### src/rtl/uart_rx_ctrl.sv
// UART receive sequencer: start detect, bit-centre sampling, LSB-first deserialise, result pulse.
// Build option UART_RX_MAJORITY_VOTE_EN selects a 2-of-3 vote around the bit centre.
module uart_rx_ctrl #(
  parameter int PRESCALE = 16
) (
  input  logic       clk_i,
  input  logic       rst_i,
  input  logic       os_tick_i,
  input  logic       rx_in_i,
  input  logic       par_en_i,
  input  logic       parity_error_i,
  input  logic       stop_error_i,
  output logic       ser_bit_o,
  output logic       sample_tick_o,
  output logic       ass_en_o,
  output logic       stop_en_o,
  output logic [7:0] data_o,
  output logic       data_valid_o,
  output logic       frame_err_o,
  output logic       busy_o
);

  localparam int CW = $clog2(PRESCALE);
  localparam logic [CW-1:0] CNT_LAST = CW'(PRESCALE - 1);
  localparam logic [CW-1:0] CNT_CTR  = CW'(PRESCALE / 2 - 1);

  typedef enum logic [2:0] {
    S_IDLE,
    S_START,
    S_DATA,
    S_PARITY,
    S_STOP,
    S_CHECK
  } state_t;

  state_t          state_q, state_d;
  logic [CW-1:0]   os_cnt_q, os_cnt_d;
  logic [2:0]      bit_cnt_q, bit_cnt_d;
  logic            par_en_q, par_en_d;
  logic [7:0]      data_q, data_d;
  logic            ser_bit_q, ser_bit_d;
  logic            sample_tick_q, sample_tick_d;

  logic            bit_end;
  logic            samp_evt;
  logic            samp_val;

  assign bit_end = os_tick_i && (os_cnt_q == CNT_LAST);

`ifdef UART_RX_MAJORITY_VOTE_EN
  localparam logic [CW-1:0] CNT_PRE  = CW'(PRESCALE / 2 - 2);
  localparam logic [CW-1:0] CNT_POST = CW'(PRESCALE / 2);

  logic vote_a_q;
  logic vote_b_q;

  always_ff @(posedge clk_i or posedge rst_i) begin
    if (rst_i) begin
      vote_a_q <= 1'b0;
      vote_b_q <= 1'b0;
    end else begin
      if (os_tick_i && (os_cnt_q == CNT_PRE)) vote_a_q <= rx_in_i;
      if (os_tick_i && (os_cnt_q == CNT_CTR)) vote_b_q <= rx_in_i;
    end
  end

  // Third vote is the live line value on the tick after the centre.
  assign samp_evt = os_tick_i && (os_cnt_q == CNT_POST);
  assign samp_val = (vote_a_q & vote_b_q) | (vote_a_q & rx_in_i) | (vote_b_q & rx_in_i);
`else
  assign samp_evt = os_tick_i && (os_cnt_q == CNT_CTR);
  assign samp_val = rx_in_i;
`endif

  always_ff @(posedge clk_i or posedge rst_i) begin
    if (rst_i) begin
      state_q       <= S_IDLE;
      os_cnt_q      <= '0;
      bit_cnt_q     <= '0;
      par_en_q      <= 1'b0;
      data_q        <= 8'h00;
      ser_bit_q     <= 1'b0;
      sample_tick_q <= 1'b0;
    end else begin
      state_q       <= state_d;
      os_cnt_q      <= os_cnt_d;
      bit_cnt_q     <= bit_cnt_d;
      par_en_q      <= par_en_d;
      data_q        <= data_d;
      ser_bit_q     <= ser_bit_d;
      sample_tick_q <= sample_tick_d;
    end
  end

  always_comb begin
    state_d       = state_q;
    os_cnt_d      = os_cnt_q;
    bit_cnt_d     = bit_cnt_q;
    par_en_d      = par_en_q;
    data_d        = data_q;
    ser_bit_d     = ser_bit_q;
    sample_tick_d = 1'b0;
    ass_en_o      = 1'b0;
    stop_en_o     = 1'b0;
    data_valid_o  = 1'b0;
    frame_err_o   = 1'b0;
    busy_o        = (state_q != S_IDLE);

    if (os_tick_i && (state_q != S_IDLE)) begin
      os_cnt_d = bit_end ? '0 : os_cnt_q + 1'b1;
    end

    case (state_q)
      S_IDLE: begin
        os_cnt_d = '0;
        if (os_tick_i && !rx_in_i) begin
          state_d  = S_START;
          par_en_d = par_en_i;
        end
      end
      S_START: begin
        // A high sample at the start-bit centre means the falling edge was a glitch.
        if (samp_evt && samp_val) begin
          state_d = S_IDLE;
        end else if (bit_end) begin
          state_d   = S_DATA;
          bit_cnt_d = '0;
        end
      end
      S_DATA: begin
        if (samp_evt) begin
          sample_tick_d = 1'b1;
          ser_bit_d     = samp_val;
          data_d        = {samp_val, data_q[7:1]};
        end
        if (bit_end) begin
          bit_cnt_d = bit_cnt_q + 3'd1;
          if (bit_cnt_q == 3'd7) state_d = par_en_q ? S_PARITY : S_STOP;
        end
      end
      S_PARITY: begin
        ass_en_o = 1'b1;
        if (samp_evt) begin
          sample_tick_d = 1'b1;
          ser_bit_d     = samp_val;
        end
        if (bit_end) state_d = S_STOP;
      end
      S_STOP: begin
        stop_en_o = 1'b1;
        if (samp_evt) begin
          sample_tick_d = 1'b1;
          ser_bit_d     = samp_val;
        end
        // Leave right after the stop strobe so the next start edge is caught early.
        if (sample_tick_q) state_d = S_CHECK;
      end
      S_CHECK: begin
        if (stop_error_i || (par_en_q && parity_error_i)) frame_err_o = 1'b1;
        else                                               data_valid_o = 1'b1;
        state_d = S_IDLE;
      end
      default: state_d = S_IDLE;
    endcase
  end

  assign ser_bit_o     = ser_bit_q;
  assign sample_tick_o = sample_tick_q;
  assign data_o        = data_q;

endmodule

### config.mk
export PLATFORM = asap7
export DESIGN_NAME = uart_rx_ctrl
export DESIGN_NICKNAME = d
export VERILOG_FILES = /design/src/rtl/uart_rx_ctrl.sv
export SDC_FILE = /design/constraint.sdc
export NUM_CORES = 1
export LEC_CHECK = 0
export BUFFER_PORTS_ARGS = -buffer_cell BUFx2_ASAP7_75t_R
export CORE_MARGIN = 1
export CORE_UTILIZATION = 60
export CORNER = BC
export CTS_CLUSTER_SIZE = 12
export DETAILED_ROUTE_END_ITERATION = 12
export GPL_TIMING_DRIVEN = 1
export PLACE_DENSITY = 0.85
export SYNTH_ARGS = -nofsm -noshare
export SYNTH_HDL_FRONTEND = slang
export SYNTH_SLANG_ARGS = --single-unit
### constraint.sdc
# times in ps, capacitances in fF
create_clock -name clk_i -period 545 [get_ports clk_i]
set_input_delay 0 -clock clk_i [delete_from_list [all_inputs] [get_ports clk_i]]
set_output_delay 0 -clock clk_i [all_outputs]
set_load 5 [all_outputs]
Yosys cells after proc, flatten, opt, wreduce, memory -nomap -nowiden
Cells that the tools add are included.

storage, ports and cells
  register bits = 21
  output and inout port bits = 15
  input port bits = 7
  word-level logic and storage cells = 67

cells by class
  equal/unequal tests = 16
  $add $sub $neg = 2
  mux-type cells = 24
  reductions and logical operators = 18

operators by type and width
  kind                   number
  $mux W3                11
  $pmux W3 S5            1
  $ne A2 B2 Y1 const B   7
  $mux W4                3
  $eq A3 B3 Y1 const B   3
  $mux W1                8
  $eq A3 B2 Y1 const B   2
  $logic_and A1 B1 Y1    6
  $pmux W3 S2            1
  $reduce_and A2 Y1      3
  $reduce_and A6 Y1      1
  $add A4 B1 Y4 const B  1
  $eq A4 B3 Y1 const B   1
  $eq A4 B4 Y1 const B   1
  $reduce_and A4 Y1      1
  $reduce_bool A2 Y1     2
  $add A3 B1 Y3 const B  1
  $eq A3 B1 Y1 const B   1
  $logic_not A3 Y1       1
  $ne A3 B3 Y1 const B   1
  $reduce_bool A3 Y1     1
  $reduce_or A3 Y1       1
  $logic_not A1 Y1       1
  $logic_or A1 B1 Y1     1

Depth between registers and ports, before layout
Gate-level depths: netlist of run 1.

  depth after elaboration = 5
  mapped depth = 8
  gate-level depth less buffers = 5

Worst setup path after synthesis of run 1
OpenSTA, ideal clock, no wires.

  kind = reg2reg
  from = register os_cnt_q[2]
  to = register data_q[0] (netlist: data_o[0])
  setup time = 14.7 ps
  data arrival time = 166.8 ps
  period minus slack after synthesis = 181.5 ps
  stages on the path, launching flop included = 7
  buffers on the path = 2
  slack = 363.5 ps
  required time = 530.3 ps
  cell sequence = DFFASRHQNx1 > OR4x1 > OR4x1 > BUFx6f > BUFx12f > NAND2x1 > OA21x2

between the ends
  longest elaborated chain between the ends = 3

ends and longest elaborated chain
  what                                line  RTL
  start: declaration                  37    logic [CW-1:0] os_cnt_q, os_cnt_d;
  start signal: assignment            86    os_cnt_q <= os_cnt_d;
  $eq A4 B3 Y1                        71    assign samp_evt = os_tick_i && (os_cnt_q == CNT_CTR);
  $logic_and A1 B1 Y1                 71
  $reduce_and A2 Y1 (no source line)  --
  end signal: assignment              89    data_q <= data_d;
  end: declaration                    40    logic [7:0] data_q, data_d;

Every way passes these cells.
A chain may end at the register's enable or synchronous reset.

Worst setup path after layout of run 1
  from = register state_q[1]
  to = register data_q[5] (netlist: data_o[5])

between the ends
  longest elaborated chain between the ends = 2

ends and longest elaborated chain
  what                                line  RTL
  start: declaration                  36    state_t state_q, state_d;
  start signal: assignment            85    state_q <= state_d;
  $eq A3 B2 Y1                        113   case (state_q)
  $reduce_and A2 Y1 (no source line)  --

Every way passes these cells.

==> results of run 1 <==
## metal layers
metal	part of all wire	routed length [µm]	track usage	vias to the layer above
M7	0	0	0	-
M2	0.38	118	0.166	670
M5	0.032	10	0.0291	0
M6	0	0	0	0
M3	0.50	154	0.142	73
M4	0.081	25	0.0190	11
M1	-	-	-	505
## cells by family after synthesis
kind of cell	Yosys count	share of synthesized area
buffers and inverters	31	0.104
and+or+nand+nor	43	0.225
AOI/OAI and AO/OA	33	0.198
DFF	21	0.452
xor gates and xnor gates	2	0.0182
other	1	0.00249
## state kept, by name (all words and copies together), names as in the netlist
| register | flops |
|---|---|
| data_o | 8 |
| os_cnt_q | 4 |
| bit_cnt_q | 3 |
| state_q | 3 |
| par_en_q | 1 |
| sample_tick_o | 1 |
| ser_bit_o | 1 |
## synthesized netlist by cell type
cell / n / share of area
INVx1: 24 / 0.060
DFFASRHQNx1: 21 / 0.45
NAND2x1: 13 / 0.065
OA21x2: 12 / 0.070
AO21x1: 11 / 0.055
AND2x2: 8 / 0.040
AND4x1: 6 / 0.035
AND3x1: 4 / 0.020
OR3x1: 4 / 0.020
OR4x1: 4 / 0.023
AOI21x1: 3 / 0.020
AND5x1: 2 / 0.013
BUFx2: 2 / 0.0083
NOR2x1: 2 / 0.0099
OAI21x1: 2 / 0.013
AO221x1: 1 / 0.0083
AO22x1: 1 / 0.0075
AO32x1: 1 / 0.0066
AOI211x1: 1 / 0.0099
BUFx12f: 1 / 0.015
BUFx3: 1 / 0.0050
BUFx6f: 1 / 0.0083
INVx2: 1 / 0.0033
INVx3: 1 / 0.0041
OA22x2: 1 / 0.0083
TIEHIx1: 1 / 0.0025
XNOR2x2: 1 / 0.0091
XOR2x2: 1 / 0.0091
## tightest hold or removal path, delay by kind of cell
family	cells	cell delay, ps
buffers and inverters	3	72
## worst max-delay path by stage
stage,to,slack (ps)
after global routing,data_o[5],313
after floorplan,data_o[0],364
final,data_o[5],323
after detailed placement,data_o[4],327
after CTS,data_o[4],323
after global placement,data_o[3],331
## metrics by stage
| step | hold WS, ps | setup WS (ps) | power [mW] | instances |
|---|---|---|---|---|
| final | 4.09 | 323 | 0.314 | 215 |
| after global routing | 6.31 | 313 | 0.324 | 215 |
| after CTS | 5.01 | 323 | 0.314 | 215 |
| after detailed placement | 24.7 | 327 | 0.275 | 205 |
| after global placement | 24.4 | 331 | 0.272 | 205 |
| after floorplan | 4.88 | 364 | 0.248 | 151 |
## power breakdown
part / leakage (nW) / internal (mW) / switching [mW] / total [mW]
sequential: 2.44 / 0.0832 / 0.0281 / 0.111
combinational: 7.39 / 0.0762 / 0.0880 / 0.164
clock: 0.359 / 0.0199 / 0.0183 / 0.0382
total: 10.2 / 0.179 / 0.134 / 0.314
## what timing repair did
| item | in CTS | in global routing |
|---|---|---|
| endpoints found under the setup margin | 0 | 0 |
| hold endpoints to repair | 26 | 0 |
| hold buffers | 6 | 0 |
| setup buffers | 0 | 0 |
## cell type report
| type | count | area, µm² | area share |
|---|---|---|---|
| Multi-Input combinational cell | 78 | 7.77 | 0.364 |
| Timing Repair Buffer | 27 | 1.97 | 0.0922 |
| Inverter | 26 | 1.18 | 0.0553 |
| Sequential cell | 21 | 7.96 | 0.373 |
| Tie cell | 21 | 0.919 | 0.0430 |
| Tap cell | 38 | 1.11 | 0.0519 |
| Clock buffer | 4 | 0.452 | 0.0212 |
==> key figures, run 1 <==
Critical path
  – Cell family with most CP delay: simple AND/OR/NAND/NOR gates
  – Worst path most repeated cell: NAND2x1
  – WP data arrival: 245 ps
  – Crit path largest cell delay: 67 ps
  – CP required: 568 ps
  – Worst r2r dst: data_o[5]
  – Setup crit start: state_q[1]
  – Worst setup SP type: flop
  – Worst R2R Start: state_q[1]
  – R2R setup slack: roughly 320 ps
  – Slowest library cell on the worst path: DFFASRHQNx1
  – Worst Path Buf+Inv: 1
  – WP depth: 5
  – Worst Setup Path Type: reg -> reg
  – Max FO, Critical Path: 16
  – Crit path cell chain: INVx2 > NAND2x1 > OR4x1 > NAND2x1 > OA21x2
  – R2R depth: 5
  – CP Capture Type: flop

Die
  – Die Area: 55.0 µm²
  – I/O Pins: 22
  – Die Wd: 7.42 µm
  – Row count: 19
  – Core area: ~27 µm²
  – Initial Util: 0.642
  – Die height: around 7.4 µm

GRT
  – Grt total ovfl: 0
  – Vias in the first global route: ~1200
  – Largest net degree at the start of global routing: 22
  – GRT Util Overall: 0.0724
  – First-pass GRT wire length: 536 µm

CTS
  – Clock latency on the worst-skew pair: 35 ps
  – Clock tree buffer depth: 2
  – TritonCTS Buffers: 3
  – Total clock sinks: 21
  – Cts repair resizes: 0
  – TritonCTS clock tree: done
  – CTS Root Cell: BUFx2
  – Clock transition at the registers of the reported paths: 28 ps
  – H-tree Lvls: 1

Drt
  – DR WL/cell: 1.43 µm
  – DR iter-0 viols: 19
  – Vias/cell: 5.86
  – Final ANT Viol Nets: 0
  – # DRC: 0
  – First-pass DRT Iterations: 2
  – Via count: 1259
  – WL final: slightly above 300 µm

STA
  – Hold Fails Final Rpt: 0
  – Final setup vio count: 0
  – RSZ-0062 raised after global routing: no
  – Min Tclk post-route: 222 ps
  – Slew Limit Fails: 0
  – FMAX: roughly 4500 MHz
  – Worst-margin pin slew: approximately 130 ps
  – Crit share post-route: 0.407
  – Final setup TNS: 0 ps
  – Rel. slew slack: 0.601
  – Worst Clk Skew: 2.98 ps

Finish
  – Cell area after layout: 21.4 µm²
  – Commonest non-fill, non-tap cell in the layout: BUFx2
  – Final nets: roughly 190
  – Final core occ: 0.779
  – Commonest non-fill, non-tap cells in the layout: 30 x BUFx2, 24 x INVx1, 21 x DFFASRHQNx1, 21 x TIEHIx1, 13 x NAND2x1
  – Share of layout cells above drive strength 1: 0.316
  – Diodes inserted: 0
  – Area added between synthesis and finish: 21.4%
  – Filler Cell Count: 135

Placed design
  – Port Buf Inserts: 21
  – DP HPWL: around 240 µm
  – Final GP Congestion: 0.494
  – Placed Area: 20.5 µm²

Power and ir drop
  – VDD IR max: 6330 µV
  – P_leak: 10.2 nW
  – Pwr dens: 14700 nW/µm²

Logic synthesis
  – Fraction of the yosys area taken by sequential cells: 0.452
  – Synthesized area: 17.6 µm²
  – Syn_area_per_cell: ~0.13 µm²
  – Synth cell types: 28
  – Mapped Cells: around 130
  – Syn. warnings: 1
  – Synth Register Bits: 21

Min path
  – Worst min-delay path category: in -> async

Outcome
  – Status: complete, no violations

Job
  – Max cap viols: 0
(Power assumes the default switching activity.)
==> inputs of run 2 (changes only) <==
Settings changed: CORE_UTILIZATION 60 to 56, PLACE_DENSITY 0.85 to 0.8.
Clock period 545 ps to 210 ps, I/O delays scaled along.
==> run 2 against run 1 <==
Effect of this change:
- global-route usage decreased by 0.38 points
- clock power increased to 2.6 times the previous value
- combinational power increased to 2.8 times the previous value
- critical path type unchanged
==> key figures, run 2 (synthesis results as in run 1) <==
Drt
  – # DRC: 0
  – Vias/cell: approximately 6.0
  – First-pass DRT Iterations: 2
  – WL final: 319 µm
  – M3 Wirelength: between 150 and 200 µm
  – DR WL/cell: 1.45 µm
  – Routed length on M4: 28 µm
  – Via count: 1310
  – M2 WL: 111 µm
  – DR iter-0 viols: 15
  – Final ANT Viol Nets: 0

CTS
  – Count of hold-fix buffers inserted at cts: 5
  – Clock latency on the worst-skew pair: approximately 35 ps
  – H-tree Lvls: 1
  – Cts repair resizes: 0
  – TritonCTS Buffers: 3
  – TritonCTS clock tree: done
  – Total clock sinks: 21
  – Clock tree buffer depth: 2
  – CTS Root Cell: BUFx2
  – Post-CTS setup buffer count: 0
  – Clock transition at the registers of the reported paths: ~27 ps

Die
  – I/O Pins: 22
  – Core area: 30.0 µm²
  – Die Wd: 7.61 µm
  – Initial Util: 0.586
  – Die Area: between 50 and 60 µm²
  – Row count: 20
  – Die height: roughly 7.6 µm

Finish
  – Commonest non-fill, non-tap cells in the layout: 29 x BUFx2, 24 x INVx1, 21 x DFFASRHQNx1, 21 x TIEHIx1, 13 x NAND2x1
  – Max reg flops: 8
  – Final core occ: 0.722
  – FF+latch area: ~8 µm²
  – Filler Cell Count: between 150 and 200
  – Area added between synthesis and finish: 23.3%
  – Final nets: 188
  – Commonest non-fill, non-tap cell in the layout: BUFx2
  – Diodes inserted: 0
  – Share of layout cells above drive strength 1: 0.328
  – Multi-input logic area: 7.77 µm²

STA
  – Worst Clk Skew: 2.52 ps
  – Post-route setup slack: about 20 ps
  – FMAX: 5270 MHz
  – Rel. slew slack: 0.599
  – Worst-margin pin slew: 128 ps
  – Slew Limit Fails: 0
  – Final setup TNS: 0 ps
  – Crit share post-route: 0.904
  – Hold WS: 3.89 ps
  – Final setup vio count: 0
  – RSZ-0062 raised after global routing: no
  – Hold Fails Final Rpt: 0
  – Min Tclk post-route: 190 ps

Power and ir drop
  – VDD IR max: approximately 15000 µV
  – Pwr dens: 38000 nW/µm²
  – P_leak: 10.6 nW
  – Pwr Total: 0.824 mW

GRT
  – Grt total ovfl: 0
  – GRT Util Overall: 0.0686
  – First-pass GRT wire length: 520 µm
  – Vias in the first global route: ~1300
  – Largest net degree at the start of global routing: 22

Critical path
  – Worst path most repeated cell: OR4x1
  – Worst Setup Path Type: reg -> reg
  – Worst setup SP type: flop
  – WP depth: 5
  – Cell family with most CP delay: simple AND/OR/NAND/NOR gates
  – Worst Path Buf+Inv: 1
  – CP Capture Type: flop
  – Max FO, Critical Path: 16
  – R2R depth: 5
  – Crit path largest cell delay: 55 ps
  – CP required: 233 ps
  – WP data arrival: 213 ps
  – Crit path cell chain: OR4x1 > OR4x1 > BUFx3 > NAND2x1 > OA21x2
  – Slowest library cell on the worst path: DFFASRHQNx1

Placed design
  – DP HPWL: 245 µm
  – Pre-CTS setup slack: 26.7 ps
  – Port Buf Inserts: 21
  – Final GP Congestion: 0.497

Min path
  – Worst min-delay path category: in -> async

Outcome
  – Status: complete, no violations

Job
  – Max cap viols: 0
==> run 2: routing by layer <==
metal / global-route usage / up-vias / part of all wire
M7: 0 / - / 0
M6: 0 / 0 / 0
M5: 0.0298 / 0 / 0.038
M4: 0.0214 / 15 / 0.088
M3: 0.146 / 78 / 0.52
M2: 0.138 / 706 / 0.35
M1: - / 511 / -
==> run 2: worst paths after layout <==
kind	slack [ps]	end	from
min	4	state_q[2]	rst_i
max reg2reg	20	data_o[7]	os_cnt_q[2]
min reg2reg	50	ser_bit_o	ser_bit_o
max	20	data_o[7]	os_cnt_q[2]
min in group clk_i	10	par_en_q	par_en_i
max in group asynchronous	184	ser_bit_o	rst_i
==> run 2: stage by stage <==
step / instances / cell area (µm²)
2_1_floorplan: 151 / 18.5
3_3_place_gp: 211 / 20.9
3_5_place_dp: 211 / 20.9
4_1_cts: 220 / 21.7
5_1_grt: 220 / 21.7
6_report: 220 / 21.7
==> run 2: tightest hold or removal path: cells and delay by family <==
family	cells	cell delay (ps)
buffers and inverters	3	71
==> run 2: power by group <==
part           internal (mW)  total [mW]  switching (mW)  leakage [nW]
Clock                 0.0517      0.0990          0.0473         0.359
Combinational          0.206       0.454           0.248          7.78
Sequential             0.216       0.272          0.0557          2.44
Total                  0.473       0.824           0.351          10.6
==> run 2: cell type report <==
| cell class | count | share of cell area |
|---|---|---|
| clock buffers | 4 | 0.0208 |
| well taps | 40 | 0.0538 |
| tie cells | 21 | 0.0423 |
| inverters | 26 | 0.0544 |
| flip-flops and latches | 21 | 0.367 |
| repair buffers | 30 | 0.103 |
| multi-input cells | 78 | 0.358 |
==> inputs of run 3 (changes only) <==
Clock period 210 ps to 180 ps, I/O delays scaled along.
==> run 3 against run 2 <==
Effect of this change:
- core utilization rose by 2.1 points
- power grew 21%
- non-clock buffer count rose by 6
- global-route usage up 0.46 points
- critical endpoint is now data_o[0]
- fmax rose by 7.2%
- count of clock-buffer cells in the layout did not move
- first-iteration DRC count up 27%
- sequential share of layout area fell by 1.1 points
- register-to-register slack worse by 17 ps
- clock skew is 0.60 ps higher
==> key figures, run 3 (synthesis results as in run 1) <==
CTS
  – TritonCTS clock tree: done
  – Clock tree buffer depth: 2
  – Clock transition at the registers of the reported paths: 26 ps
  – TritonCTS Buffers: 3
  – CTS Root Cell: BUFx2
  – Total clock sinks: 21
  – H-tree Lvls: 1
  – Clock latency on the worst-skew pair: around 36 ps

Job
  – Max cap viols: 0

Placed design
  – Port Buf Inserts: 21
  – Inst Count DP: 214
  – DP HPWL: roughly 250 µm
  – Final GP Congestion: 0.492

Drt
  – First-pass DRT Iterations: 2
  – WL final: 329 µm
  – DR WL/cell: 1.46 µm
  – Vias/cell: just over 6
  – DR iter-0 viols: 19
  – Final ANT Viol Nets: 0
  – Via count: 1364
  – # DRC: 0

GRT
  – Grt total ovfl: 0
  – Vias in the first global route: 1254
  – M4 Track Usage GR: 0.0214
  – GR Util M3: 0.146
  – Largest net degree at the start of global routing: 22
  – First-pass GRT wire length: 548 µm
  – M2 global-route usage: 0.155
  – GRT Util Overall: 0.0732
  – GRT busiest layer: M2

Critical path
  – Worst Setup Path Type: reg -> reg
  – CP required: 204 ps
  – Crit path cell chain: OR4x1 > OR4x1 > BUFx6f > NAND2x1 > OA21x2
  – Worst Path Buf+Inv: 1
  – WP data arrival: 201 ps
  – Worst path most repeated cell: OR4x1
  – Slowest library cell on the worst path: DFFASRHQNx1
  – Worst setup SP type: flop
  – Max FO, Critical Path: 16
  – Crit path largest cell delay: ~51 ps
  – CP Capture Type: flop
  – Cell family with most CP delay: simple AND/OR/NAND/NOR gates

Die
  – Die Area: about 58 µm²
  – Die Wd: 7.61 µm
  – Row count: 20
  – I/O Pins: 22
  – Die height: 7.61 µm
  – Initial Util: 0.586
  – Core area: 30.0 µm²

Finish
  – Max reg flops: 8
  – Commonest non-fill, non-tap cell in the layout: BUFx2
  – Share of layout cells above drive strength 1: 0.355
  – Final nets: 194
  – Diodes inserted: 0
  – Commonest non-fill, non-tap cells in the layout: 29 x BUFx2, 24 x INVx1, 21 x DFFASRHQNx1, 21 x TIEHIx1
  – Filler Cell Count: around 160
  – Area added between synthesis and finish: 26.9%
  – Non-Filler Instances: roughly 230

Power and ir drop
  – VDD IR max: 19400 µV
  – Pwr dens: 44700 nW/µm²
  – P_leak: 11.4 nW

STA
  – Hold Fails Final Rpt: 0
  – Min Tclk post-route: between 150 and 200 ps
  – Worst-margin pin slew: 132 ps
  – Final setup vio count: 0
  – Rel. slew slack: 0.587
  – Slew Limit Fails: 0
  – Final setup TNS: 0 ps
  – FMAX: 5640 MHz
  – Worst Clk Skew: 3.12 ps
  – Crit share post-route: 0.984
  – Hold WS: 1.46 ps

Min path
  – Worst min-delay path category: in -> async

Outcome
  – Status: complete, no violations
## run 3: changes by cell type in the layout (fill, tap and decap cells not counted), sizes merged
| cell | delta |
|---|---|
| BUF | +6 |
## run 3: cell type report
type	instances	area, µm²	share of cell area
flip-flops and latches	21	7.96	0.356
clock buffers	4	0.452	0.0202
well taps	40	1.17	0.0522
inverters	26	1.18	0.0529
repair buffers	36	2.83	0.127
multi-input cells	78	7.83	0.351
tie cells	21	0.919	0.0411
## run 3: power by group
group,switching [mW],leakage [nW],internal [mW]
sequential,0.0516,2.44,0.252
combinational,0.314,8.56,0.266
clock,0.0559,0.359,0.0603
## run 3: final timing paths
check                                  from      endpoint  slack (ps)  cells past startpoint
max in group asynchronous             rst_i   os_cnt_q[0]         153                      3
min in group clk_i                os_tick_i   os_cnt_q[1]           8                      4
worst min-delay path                  rst_i  bit_cnt_q[1]           1                      3
worst max register to register  os_cnt_q[1]     data_o[0]           3                      5
worst min register to register    ser_bit_o     ser_bit_o          49                      2
worst max-delay path            os_cnt_q[1]     data_o[0]           3                      5
## run 3: worst reg2reg max path, stage delays in order, from the launching register on
cell         delay, ps
DFFASRHQNx1         51
OR4x1               35
OR4x1               31
BUFx6f              20
NAND2x1             13
OA21x2              17
## run 3: repair_timing
item / 4_1_cts / 5_1_grt
setup endpoints to repair: 2 / 4
hold buffers: 5 / 0
endpoints found under the hold margin: 26 / 0
pin swaps: 0 / 1
gates resized for setup: 0 / 1
setup buffers: 1 / 2
## run 3: layer usage
metal | wire (µm) | part of all wire
M5 | 14 | 0.043
M2 | 117 | 0.36
M6 | 0 | 0
M4 | 26 | 0.079
M7 | 0 | 0
M3 | 171 | 0.52
## run 3: metrics by stage
| stage | area [µm²] | setup WS [ps] | power (mW) | utilization |
|---|---|---|---|---|
| 4_1_cts | 22.1 | 1.10 | 0.984 | 0.736 |
| 3_3_place_gp | 21.2 | 6.97 | 0.852 | 0.706 |
| 6_report | 22.3 | 2.81 | 0.999 | 0.744 |
| 5_1_grt | 22.3 | -1.10 | 1.03 | 0.744 |
| 2_1_floorplan | 18.5 | -0.995 | 0.751 | - |
| 3_5_place_dp | 21.2 | 3.33 | 0.862 | 0.706 |
